===== src/rtl/if_fetch_buffer_pkg.sv =====
// Shared types for the instruction fetch buffer: FSM encoding, fetch exception
// codes and the queue entry layout.
package if_fetch_buffer_pkg;

    typedef enum logic [1:0] {
        ST_IDLE = 2'd0,
        ST_WAIT = 2'd1,
        ST_DROP = 2'd2
    } fetch_state_t;

    localparam logic [8:0] EXC_NONE   = 9'h000;
    localparam logic [8:0] EXC_ADEL_F = 9'h002;

    typedef struct packed {
        logic [31:0] pc;
        logic [31:0] instr;
        logic [8:0]  exc;
    } fetch_entry_t;

endpackage


===== src/rtl/if_fetch_buffer_fifo.sv =====
// fetch_fifo: DEPTH-entry synchronous queue of fetch entries with a
// synchronous clear, async reset and an occupancy count.
module fetch_fifo
    import if_fetch_buffer_pkg::*;
#(
    parameter int          DEPTH  = 4,
    parameter logic [31:0] PCBASE = 32'h0
) (
    input  logic                     clk,
    input  logic                     rst,
    input  logic                     clr,
    input  logic                     push,
    input  fetch_entry_t             wdata,
    input  logic                     pop,
    output fetch_entry_t             rdata,
    output logic [$clog2(DEPTH):0]   count
);

    localparam int PW = $clog2(DEPTH);

    fetch_entry_t  mem [DEPTH];
    logic [PW-1:0] wptr;
    logic [PW-1:0] rptr;

    assign rdata = mem[rptr];

    // When full, push and pop may coincide: the head is read before the
    // slot it occupies is overwritten at the clock edge.
    always_ff @(posedge clk or posedge rst) begin
        if (rst) begin
            for (int i = 0; i < DEPTH; i++) begin
                mem[i] <= '{pc: PCBASE, instr: 32'h0, exc: EXC_NONE};
            end
            wptr  <= '0;
            rptr  <= '0;
            count <= '0;
        end else if (clr) begin
            wptr  <= '0;
            rptr  <= '0;
            count <= '0;
        end else begin
            if (push) begin
                mem[wptr] <= wdata;
                wptr      <= wptr + 1'b1;
            end
            if (pop) begin
                rptr <= rptr + 1'b1;
            end
            count <= count + (PW+1)'(push) - (PW+1)'(pop);
        end
    end

    a_no_overflow: assert property (@(posedge clk) disable iff (rst)
        !(push && !pop && !clr && count == (PW+1)'(DEPTH)));

endmodule


===== src/rtl/if_fetch_buffer.sv =====
// Instruction fetch buffer: issues one outstanding imem request at a time and
// queues responses for decode. Optional same-cycle bypass: define FETCH_BYPASS_EN.
`ifndef PCBASE
`define PCBASE 32'hBFC0_0000
`endif

module if_fetch_buffer
    import if_fetch_buffer_pkg::*;
#(
    parameter int          DEPTH  = 4,
    parameter logic [31:0] PCBASE = `PCBASE
) (
    input  logic                     clk,
    input  logic                     rst,
    input  logic [31:0]              pc,
    output logic                     installF,
    input  logic                     flush,
    output logic                     imem_req,
    output logic [31:0]              imem_addr,
    input  logic                     imem_gnt,
    input  logic                     imem_rvalid,
    input  logic [31:0]              imem_rdata,
    output logic                     d_valid,
    input  logic                     d_ready,
    output logic [31:0]              d_pc,
    output logic [31:0]              d_instr,
    output logic [8:0]               d_exc,
    output fetch_state_t             dbg_state,
    output logic [$clog2(DEPTH):0]   dbg_count
);

    localparam int PW = $clog2(DEPTH);

    fetch_state_t  state;
    logic [31:0]   lpc;
    logic [PW:0]   count;
    logic [PW+1:0] used;
    fetch_entry_t  head;
    fetch_entry_t  wdata;
    logic          fifo_push;
    logic          fifo_pop;
    logic          space;
    logic          aligned;
    logic          resp;
    logic          mis_push;
    logic          bypass;

    // Handshakes: imem transfers a request when imem_req && imem_gnt, and a
    // response on imem_rvalid (no back-pressure); decode takes the head when
    // d_valid && d_ready. A valid never depends on its own ready.
    always_comb begin
        fifo_pop = (count != '0) && d_ready;
        // An outstanding request (WAIT or DROP) reserves one queue slot.
        used     = {1'b0, count} + (PW+2)'(state != ST_IDLE) - (PW+2)'(fifo_pop);
        space    = used < (PW+2)'(DEPTH);
        aligned  = (pc[1:0] == 2'b00);
        resp     = (state == ST_WAIT) && imem_rvalid && !flush;
`ifdef FETCH_BYPASS_EN
        bypass   = resp && (count == '0);
`else
        bypass   = 1'b0;
`endif
        imem_req = 1'b0;
        mis_push = 1'b0;
        if (!rst && !flush) begin
            if (state == ST_IDLE || resp) begin
                imem_req = space && aligned;
            end
            if (state == ST_IDLE) begin
                mis_push = space && !aligned;
            end
        end
        imem_addr = imem_req ? pc : 32'h0;
        fifo_push = mis_push || (resp && !(bypass && d_ready));
        if (mis_push) begin
            wdata = '{pc: pc, instr: 32'h0, exc: EXC_ADEL_F};
        end else begin
            wdata = '{pc: lpc, instr: imem_rdata, exc: EXC_NONE};
        end
        if (rst) begin
            installF = 1'b1;
        end else if (flush) begin
            installF = 1'b0;
        end else begin
            installF = !((imem_req && imem_gnt) || mis_push);
        end
        d_valid = (count != '0) || bypass;
        if (bypass) begin
            {d_pc, d_instr, d_exc} = {lpc, imem_rdata, EXC_NONE};
        end else begin
            {d_pc, d_instr, d_exc} = head;
        end
    end

    always_ff @(posedge clk or posedge rst) begin
        if (rst) begin
            state <= ST_IDLE;
            lpc   <= PCBASE;
        end else begin
            case (state)
                ST_IDLE: begin
                    if (imem_req && imem_gnt) begin
                        state <= ST_WAIT;
                        lpc   <= pc;
                    end
                end
                ST_WAIT: begin
                    if (flush) begin
                        state <= imem_rvalid ? ST_IDLE : ST_DROP;
                    end else if (imem_rvalid) begin
                        if (imem_req && imem_gnt) begin
                            lpc <= pc;
                        end else begin
                            state <= ST_IDLE;
                        end
                    end
                end
                ST_DROP: begin
                    // The discarded response retires the stale request.
                    if (imem_rvalid) begin
                        state <= ST_IDLE;
                    end
                end
                default: state <= ST_IDLE;
            endcase
        end
    end

    fetch_fifo #(
        .DEPTH  (DEPTH),
        .PCBASE (PCBASE)
    ) u_fifo (
        .clk   (clk),
        .rst   (rst),
        .clr   (flush),
        .push  (fifo_push),
        .wdata (wdata),
        .pop   (fifo_pop),
        .rdata (head),
        .count (count)
    );

    assign dbg_state = state;
    assign dbg_count = count;

endmodule


===== config.mk =====
export PLATFORM = asap7
export DESIGN_NAME = if_fetch_buffer
export DESIGN_NICKNAME = d
export VERILOG_FILES = /design/src/rtl/if_fetch_buffer_pkg.sv /design/src/rtl/if_fetch_buffer_fifo.sv /design/src/rtl/if_fetch_buffer.sv
export SDC_FILE = /design/constraint.sdc
export NUM_CORES = 1
export LEC_CHECK = 0
export ABC_CLOCK_PERIOD_IN_PS = 3380
export BUFFER_PORTS_ARGS = -buffer_cell BUFx2_ASAP7_75t_R
export CORE_ASPECT_RATIO = 0.7
export CORE_MARGIN = 1
export CORE_UTILIZATION = 60
export CORNER = WC
export CTS_BUF_LIST = BUFx2_ASAP7_75t_R
export CTS_CLUSTER_SIZE = 25
export DETAILED_ROUTE_END_ITERATION = 6
export PLACE_DENSITY = 0.81
export SYNTH_ARGS = -nofsm -noshare
export SYNTH_HDL_FRONTEND = slang
export SYNTH_SLANG_ARGS = --single-unit

===== constraint.sdc =====
# times in ps, capacitances in fF
create_clock -name clk -period 3380 [get_ports clk]
set_input_delay 676 -clock clk [delete_from_list [all_inputs] [get_ports clk]]
set_output_delay 676 -clock clk [all_outputs]
set_load 0.5 [all_outputs]

==> flow_summary.toml, run 1 <==
[outcome]
status = "finished, final reports clean"

[cts]
clkSlewWorstSetupHoldPaths_ps = 42
htree_levels = 2
cts.path.max_buffers = 3
clkLatencyLatePin_ps = 170
cts_tree = "done"
postCtsSetupBuffers = 0
cts_resized = 0
holdBufCountCts = 0
cts_root_buffer = "BUFx2"
cts_buffers = 51
clock-sinks = 301

[worst_setup_path]
critPathLaunchType = "primary input"
path_buf_inv = 3
cp_slowest_cell = "BUFx2"
endpoint_kind = "output port"
cp_top_family = "simple AND/OR/NAND/NOR gates"
rrSetupSlack_ps = 2640
critPathKind = "primary input to output port"
r2r.worst_path.cells = 5
cp.arrival_ps = 1068
cp_common_cell = "BUFx2"
path_cells = "BUFx2 -> OR4x1 -> NOR2x1 -> BUFx2 -> AND3x1 -> BUFx2"
rr_endpoint = "u_fifo.mem[179]"
cp.required_ps = 2704
timing.rr.start = "dbg_state[0]"
cp_slowest_stage_delay_ps = 104
cp_max_fo = 25

[routing]
num_vias = 18220
drt_iter0_markers = 821
dr.pass1.iters = 4
drcViolationCount = 0
vias_per_cell = 8.288
detail-route-antenna-nets = 0
routed_wl_mm = 5.748
avgRoutedWirePerCell_microns = 2.615

[final_layout]
areaGrowthSynthToFinish_pct = 6.822
post-route-util_pct = 65.36
diodes = 0
final_nets = 2111
drive_above_1_share_pct = 20.62
fillers = 2098

[yosys]
yosysSeqAreaShare_pct = 47.33
synthTopCellsByCount = "DFFASRHQNx1 (301), INVx1 (299), BUFx2 (267)"
syn_area_sq_um = 241.1
yosysMostFrequentCell = "DFFASRHQNx1"
synth-seq-cells = 301
synth_cells = 1772
synth.area.top_cells = "DFFASRHQNx1 (47%), BUFx2 (8.1%), AO221x1 (7.6%)"
synth_area_per_cell_sq_um = 0.1360
synthFlopType = "DFFASRHQNx1"
synth.distinct_cells = 32
async_flop_share_pct = 100.0
yosysTopAreaCell = "DFFASRHQNx1"
synth_warnings = 1
synth_top_area_share_pct = 47.33

[grt]
grt_util_all_layers_pct = 13.95
grt_overflow = 0
grt_max_degree = 93
grt_pass1_vias = 16100
grt_pass1_wl_mm = 8.712

[die]
pin_count = 183
die_h_microns = 18.77
coreArea_sq_um = 394.0
die_w_microns = 25.96
dieArea_sq_um = 487.2
start_util_pct = 61.19
rows = 61

[timing]
fin_crit_sh_pct = 51.60
setup-violations-final = 0
max_freq_mhz = 573.3
fin_tns_setup_ps = 0
hold_violations = 0
tightest_slew_ps = 284.6
setup_slack_ps = 1636
maxSlewViolCount = 0
clock_skew_ps = 26.71
period_needed_ps = 1744
rsz0062_at_grt = "no"
fin_hold_ws_ps = 85.01
slew_headroom_pct = 11.08

[worst_hold_path]
hp-class = "flip-flop to flip-flop"
hold_path_end = "u_fifo.mem[147]"
hold_depth = 1
worstHoldStart = "u_fifo.mem[147]"

[power_and_ir_drop]
leakage_uw = 2.389
power_uw = 225.5
p_int_uw = 138.7
seqPwrFrac_pct = 42.9
power_density_nw_per_um2 = 875.7
p_switching_uw = 84.36
irDropWorstVdd_mv = 0.3574
pwr-share-comb_pct = 35.9
power_switching_share_pct = 37.41
clkPwrFrac_pct = 21.2

[placed_design]
post-place-ws_ps = 1646
hpwl_mm = 3.359
portBuffers = 172
gp_congestion = 0.5507

[run]
maxCapViolCount = 0
==> logic make-up after synthesis <==
logic type | Yosys count | share of synthesized area, %
flops | 301 | 47.33
other cells | 2 | 0.03629
xor+xnor | 3 | 0.1996
simple gates | 363 | 13.48
fa+ha+maj | 1 | 0.08467
compound gates | 507 | 24.31
buf+inv | 595 | 14.56
==> power by group through the flow <==
stage | combinational (uW) | clock [uW] | sequential [uW]
finish | 81.0 | 47.8 | 96.7
global route | 85.0 | 50.6 | 97.6
CTS | 80.4 | 47.4 | 96.6
detailed placement | 80.0 | 0 | 98.5
global placement | 79.1 | 0 | 98.1
floorplan | 64.6 | 0 | 98.0
==> flip-flops by register name, indices dropped and copies added, names as in the netlist <==
signal,flops
dbg_state,2
lpc,32
u_fifo.count,3
u_fifo.mem,260
u_fifo.rptr,2
u_fifo.wptr,2
==> cells in the final DEF (no fill, tap or decap) <==
cell | synthesis | final
INVx5 | 0 | 1
NOR3x1 | 1 | 1
AND4x2 | 1 | 1
AO21x1 | 137 | 135
BUFx2 | 267 | 256
OR3x1 | 1 | 1
AND3x2 | 1 | 1
AND2x2 | 15 | 15
AO32x1 | 128 | 128
INVx4 | 0 | 1
INVx3 | 0 | 1
NAND3x1 | 1 | 1
OA211x2 | 66 | 66
BUFx5 | 0 | 7
OA31x2 | 1 | 1
XNOR2x2 | 3 | 3
AO31x2 | 1 | 1
TIEHIx1 | 1 | 301
TIELOx1 | 1 | 10
OAI21x1 | 7 | 7
NAND2x1 | 69 | 69
INVx1 | 299 | 297
DFFASRHQNx1 | 301 | 301
INVx2 | 3 | 22
AO21x2 | 0 | 2
OR5x1 | 2 | 2
AO221x2 | 3 | 3
OR4x1 | 33 | 33
FAx1 | 1 | 1
AND3x1 | 99 | 99
NOR2x1 | 135 | 135
OR2x2 | 5 | 5
AOI21x1 | 2 | 2
BUFx3 | 24 | 5
AO221x1 | 125 | 125
OA21x2 | 37 | 37
==> layer usage <==
| metal | share of wire, % | up-vias | routed length (microns) | track usage, % |
|---|---|---|---|---|
| M1 | - | 6240 | - | - |
| M2 | 29 | 9700 | 1689 | 33.18 |
| M3 | 48 | 1986 | 2786 | 28.15 |
| M4 | 17 | 288 | 1001 | 3.503 |
| M5 | 4.7 | 4 | 270 | 3.970 |
| M6 | 0 | 0 | 0 | 0 |
| M7 | 0 | - | 0 | 0 |
==> worst max-delay path by stage <==
stage / startpoint / to / cells past startpoint
3_5_place_dp: flush / imem_addr[24] / 6
3_3_place_gp: flush / imem_addr[28] / 6
6_report: flush / imem_addr[25] / 6
2_1_floorplan: rst / lpc[22] / 1
5_1_grt: flush / imem_addr[27] / 6
4_1_cts: flush / imem_addr[25] / 6
==> per-stage QoR <==
stage          std cells  area, sq um
2_1_floorplan       2081        254.6
3_3_place_gp        2109        251.3
3_5_place_dp        2109        251.3
4_1_cts             2198        257.5
5_1_grt             2198        257.5
6_report            2198        257.5
==> cell type report <==
class                           count  area, sq um  share of cell area, %
Clock inverter                     20        1.210                 0.4699
Tap cell                          122        3.558                  1.381
Sequential cell                   301        114.1                  44.31
Multi-Input combinational cell    874        91.80                  35.65
Clock buffer                       69        5.030                  1.953
Timing Repair Buffer              199        14.89                  5.781
Tie cell                          311        13.60                  5.283
Inverter                          302        13.33                  5.175
(Power assumes the default switching activity.)
==> run 2, diff against run 1 <==
ABC_AREA = 1   (was default)
ABC_CLOCK_PERIOD_IN_PS = 1450   (was 3380)
CORE_UTILIZATION = 56   (was 60)
PLACE_DENSITY = 0.8   (was 0.81)
clock period = 1450 ps   (was 3380 ps; I/O delays follow)
==> run 2 against run 1 <==
Via count about the same; clock skew shrank 4.1 ps; final area rose by 8.8%; worst setup slack lost 1300 ps; non-clock buffer count increased by 1; critical path depth up 4; total power grew to 4.0 times the previous value; largest power group is now combinational logic.
==> flow_summary.toml, run 2 <==
[yosys]
synth.distinct_cells = 28
synth_area_per_cell_sq_um = 0.1381
yosysTopAreaCell = "DFFASRHQNx1"
synthTopCellsByCount = "OAI21x1 (588), DFFASRHQNx1 (301), INVx1 (275)"
synth_warnings = 1
synthFlopType = "DFFASRHQNx1"
synth_cells = 1838
syn_area_sq_um = 253.9
synth-seq-cells = 301
synth.area.top_cells = "DFFASRHQNx1 (45%), OAI21x1 (27%), AO21x1 (9.0%)"
async_flop_share_pct = 100.0
yosysMostFrequentCell = "OAI21x1"
yosysSeqAreaShare_pct = 44.95
synth_top_area_share_pct = 44.95

[routing]
dr.pass1.iters = 4
avgRoutedWirePerCell_microns = 2.268
route.m4.wl_microns = 720
routed_wl_mm = 5.506
vias_per_cell = 7.507
num_vias = 18230
wl_m3_mm = 2.815
drcViolationCount = 0
drt_iter0_markers = 389
detail-route-antenna-nets = 0
m2_length_mm = 1.765

[grt]
grt_pass1_vias = 16910
grt_overflow = 0
grt_max_degree = 106
grt_util_all_layers_pct = 12.27
grt_pass1_wl_mm = 8.741

[worst_setup_path]
rrSetupSlack_ps = 630
cp.arrival_ps = 866
cp.required_ps = 1160
critPathKind = "primary input to output port"
cp_max_fo = 31
critPathLaunchType = "primary input"
endpoint_kind = "output port"

[timing]
hold_violations = 0
maxSlewViolCount = 0
slew_headroom_pct = 8.978
setup-violations-final = 0
clock_skew_ps = 22.58
rsz0062_at_grt = "no"
tightest_slew_ps = 291.3
fin_tns_setup_ps = 0
period_needed_ps = 1156
max_freq_mhz = 865.4
fin_crit_sh_pct = 79.69

[final_layout]
fillers = 2278
top_register = "u_fifo.mem"
largest_registers = "u_fifo.mem (260), lpc (32), u_fifo.count (3)"
drive_above_1_share_pct = 13.11
register_area_sq_um = 114.1
design_area_sq_um = 280.1
largest_reg_flops = 260
final_nets = 2315
multiInputGateArea_sq_um = 114.1
areaGrowthSynthToFinish_pct = 10.33
diodes = 0
final_common_cell = "OAI21x1"
final_cell_mix = "OAI21x1 (588), DFFASRHQNx1 (301), TIEHIx1 (301)"

[die]
rows = 65
die_h_microns = 19.81
coreArea_sq_um = 445.4
start_util_pct = 57.00
dieArea_sq_um = 543.9
die_w_microns = 27.45
pin_count = 183

[power_and_ir_drop]
leakage_uw = 2.542
irDropWorstVdd_mv = 1.954
power_density_nw_per_um2 = 3196

[placed_design]
place_area_sq_um = 274.7
gp_congestion = 0.5787
portBuffers = 172
hpwl_mm = 3.303

[cts]
cts.path.max_buffers = 3
postCtsSetupBuffers = 0
cts_resized = 0
htree_levels = 2
holdBufCountCts = 0
clkLatencyLatePin_ps = 163
cts_root_buffer = "BUFx2"
clkSlewWorstSetupHoldPaths_ps = 41
clock-sinks = 301
cts_buffers = 51
cts_tree = "done"

[worst_hold_path]
hp-class = "flip-flop to flip-flop"

[run]
maxCapViolCount = 0

[outcome]
status = "finished, final reports clean"
[run 2: cell count changes in the layout (fill, tap and decap cells not counted), moves of 109 or more]
cell,change
OAI21x1,+581
AO32x1,-128
NAND2x1,+109
AO21x1,+127
NOR2x1,-127
AO221x1,-125
[run 2: area by class of cell]
cell class	count	share of cell area, %
tap	163	1.697
multi-input combinational	1097	40.73
clock inverter	3	0.06767
sequential	301	40.74
inverter	282	4.565
tie	311	4.857
timing repair buffer	200	5.502
clock buffer	71	1.848
[run 2: critical path: stages]
cell and delay, ps:
BUFx2 29, INVx2 41, AND3x1 59, NAND2x1 50, AOI21x1 27, BUFx2 97, OAI21x1 65, NOR2x2 115
OAI21x1 35, BUFx2 39
[run 2: final timing paths]
check                                 from         endpoint  cells past startpoint
min                        u_fifo.mem[147]  u_fifo.mem[147]                      1
max in group asynchronous              rst  u_fifo.mem[138]                      4
min in group asynchronous              rst          lpc[11]                      2
max reg2reg                u_fifo.count[2]  u_fifo.mem[238]                     10
min reg2reg                u_fifo.mem[147]  u_fifo.mem[147]                      1
max                                  flush         installF                     10
[run 2: cell families after synthesis]
kind of cell / synth area share, %
AOI/OAI and AO/OA: 36.76
xor gates and xnor gates: 0.06317
adders and majority gates: 0.08040
buffers and inverters: 10.08
DFF: 44.95
other: 0.03446
and+or+nand+nor: 8.029
[run 2: through the flow]
stage          power [uW]  utilization [%]  instances  setup slack [ps]  hold slack, ps
6_report            895.3            62.88       2428             294.5           80.52
5_1_grt             935.5            62.88       2428             268.0           83.13
4_1_cts             897.8            62.88       2428             298.4           80.64
3_5_place_dp        796.9            61.68       2354             299.2           81.48
3_3_place_gp        787.8            61.68       2354             311.4           80.77
2_1_floorplan       713.2                -       2147             276.7           77.85
[run 2: power by group]
part / switching, uW / internal, uW
registers: 48.9 / 286
clock network: 66.5 / 38.3
logic: 275 / 178
total: 390 / 502
[run 2: layer usage]
layer / global-route usage, % / share of wire [%] / vias up
M7: 0 / 0 / -
M2: 28.41 / 32 / 10080
M5: 2.760 / 3.7 / 0
M4: 2.586 / 13 / 229
M6: 0 / 0 / 0
M3: 26.17 / 51 / 1427
M1: - / - / 6496
==> run 3, diff against run 2 <==
ABC_CLOCK_PERIOD_IN_PS = 1150   (was 1450)
CORE_UTILIZATION = 60   (was 56)
PLACE_DENSITY = 0.81   (was 0.8)
clock period = 1150 ps   (was 1450 ps; I/O delays follow)
==> run 3 against run 2 <==
Worst setup slack got worse by 63 ps; non-clock buffer count is 1 lower; count of clock-buffer cells in the layout up 6; critical path depth fell by 2; sequential power up 26%; flip-flop and latch count unchanged; global-route usage grew 0.56 points; critical path type unchanged; largest cell class unchanged.
==> flow_summary.toml, run 3 (synthesis results as in run 2) <==
[worst_setup_path]
rrSetupSlack_ps = 389
endpoint_kind = "output port"
crit_start = "flush"
critPathKind = "primary input to output port"
rr_endpoint = "u_fifo.count[2]"
cp_max_fo = 17
cp.required_ps = 920
cp.arrival_ps = 688
critPathLaunchType = "primary input"
timing.rr.start = "u_fifo.count[1]"
crit_end = "imem_addr[22]"
r2r.worst_path.cells = 12

[routing]
routed_wl_mm = 5.424
avgRoutedWirePerCell_microns = 2.263
wl_m3_mm = 2.798
route.m4.wl_microns = 720
dr.pass1.iters = 4
drt_iter0_markers = 400
num_vias = 18280
detail-route-antenna-nets = 0
vias_per_cell = 7.625
m2_length_mm = 1.704
drcViolationCount = 0

[cts]
cts.path.max_buffers = 3
clkLatencyLatePin_ps = 162
postCtsSetupBuffers = 0
clkSlewWorstSetupHoldPaths_ps = 42
clock-sinks = 301
cts_tree = "done"
cts_root_buffer = "BUFx2"
holdBufCountCts = 0
htree_levels = 2
cts_buffers = 51
cts_resized = 0

[final_layout]
drive_above_1_share_pct = 13.34
final_common_cell = "OAI21x1"
largest_registers = "u_fifo.mem (260), lpc (32), u_fifo.count (3)"
fillers = 2201
final_cell_mix = "OAI21x1 (588), DFFASRHQNx1 (301), TIEHIx1 (301)"
largest_reg_flops = 260
areaGrowthSynthToFinish_pct = 10.10
register_area_sq_um = 114.1
top_register = "u_fifo.mem"
multiInputGateArea_sq_um = 114.1
diodes = 0
final_nets = 2314

[grt]
grt_max_degree = 83
grt_pass1_wl_mm = 8.547
grt_pass1_vias = 16610
grt_overflow = 0
grt_util_all_layers_pct = 12.84

[timing]
slew_headroom_pct = 15.48
period_needed_ps = 918.5
fin_crit_sh_pct = 79.87
hold_violations = 0
max_freq_mhz = 1089
rsz0062_at_grt = "no"
tightest_slew_ps = 270.5
fin_hold_ws_ps = 80.44
setup-violations-final = 0
maxSlewViolCount = 0
fin_tns_setup_ps = 0
clock_skew_ps = 22.75

[die]
dieArea_sq_um = 510.7
die_h_microns = 19.21
die_w_microns = 26.59
rows = 63
coreArea_sq_um = 417.0
pin_count = 183
start_util_pct = 60.88

[power_and_ir_drop]
power_density_nw_per_um2 = 4048
leakage_uw = 2.551
irDropWorstVdd_mv = 1.970

[placed_design]
hpwl_mm = 3.282
gp_congestion = 0.5554
portBuffers = 172

[worst_hold_path]
hp-class = "flip-flop to flip-flop"

[outcome]
status = "finished, final reports clean"

[run]
maxCapViolCount = 0
-- run 3: power by group --
group	switching, uW	leakage (uW)	internal, uW	total (uW)
clock network	84.3	0.0754	52.0	136
logic	346	1.83	225	572
registers	61.5	0.641	360	423
-- run 3: final cells by class --
| class | instances | area share, % |
|---|---|---|
| tie cells | 311 | 4.867 |
| clock inverters | 4 | 0.08346 |
| clock buffers | 77 | 2.008 |
| multi-input cells | 1097 | 40.81 |
| well taps | 126 | 1.315 |
| repair buffers | 199 | 5.514 |
| flip-flops and latches | 301 | 40.82 |
| inverters | 282 | 4.575 |
-- run 3: how the worst min path moves through the flow --
stage / to / startpoint / depth (start not counted) / slack, ps
after global routing: lpc[12] / rst / 2 / 79
after floorplan: u_fifo.mem[74] / u_fifo.mem[74] / 1 / 78
after CTS: u_fifo.mem[1] / u_fifo.mem[1] / 1 / 81
after detailed placement: u_fifo.mem[1] / u_fifo.mem[1] / 1 / 82
after global placement: u_fifo.mem[220] / u_fifo.mem[220] / 1 / 80
final: u_fifo.mem[1] / u_fifo.mem[1] / 1 / 80
-- run 3: metrics by stage --
stage | util [%] | instance area, sq um | std cells | power [uW] | worst slack [ps]
floorplan | - | 267.4 | 2147 | 898.6 | 96.70
global placement | 65.62 | 273.7 | 2316 | 990.4 | 254.1
detailed placement | 65.62 | 273.7 | 2316 | 1002 | 239.4
CTS | 67.02 | 279.5 | 2397 | 1134 | 237.8
global route | 67.02 | 279.5 | 2397 | 1180 | 201.0
finish | 67.02 | 279.5 | 2397 | 1132 | 231.5
-- run 3: worst max-delay path: stages --
cell	delay (ps)
BUFx2	29
INVx2	39
AND3x1	59
NAND2x1	49
AOI21x1	96
BUFx2	97
AND3x1	50
BUFx2	29
-- run 3: metal layers --
layer  track usage, %  part of all wire [%]  vias up
M7                  0                     0        -
M6                  0                     0        0
M5              3.085                   3.7        0
M4              2.845                    13      236
M3              26.96                    52     1416
M2              30.02                    31    10120
M1                  -                     -     6501
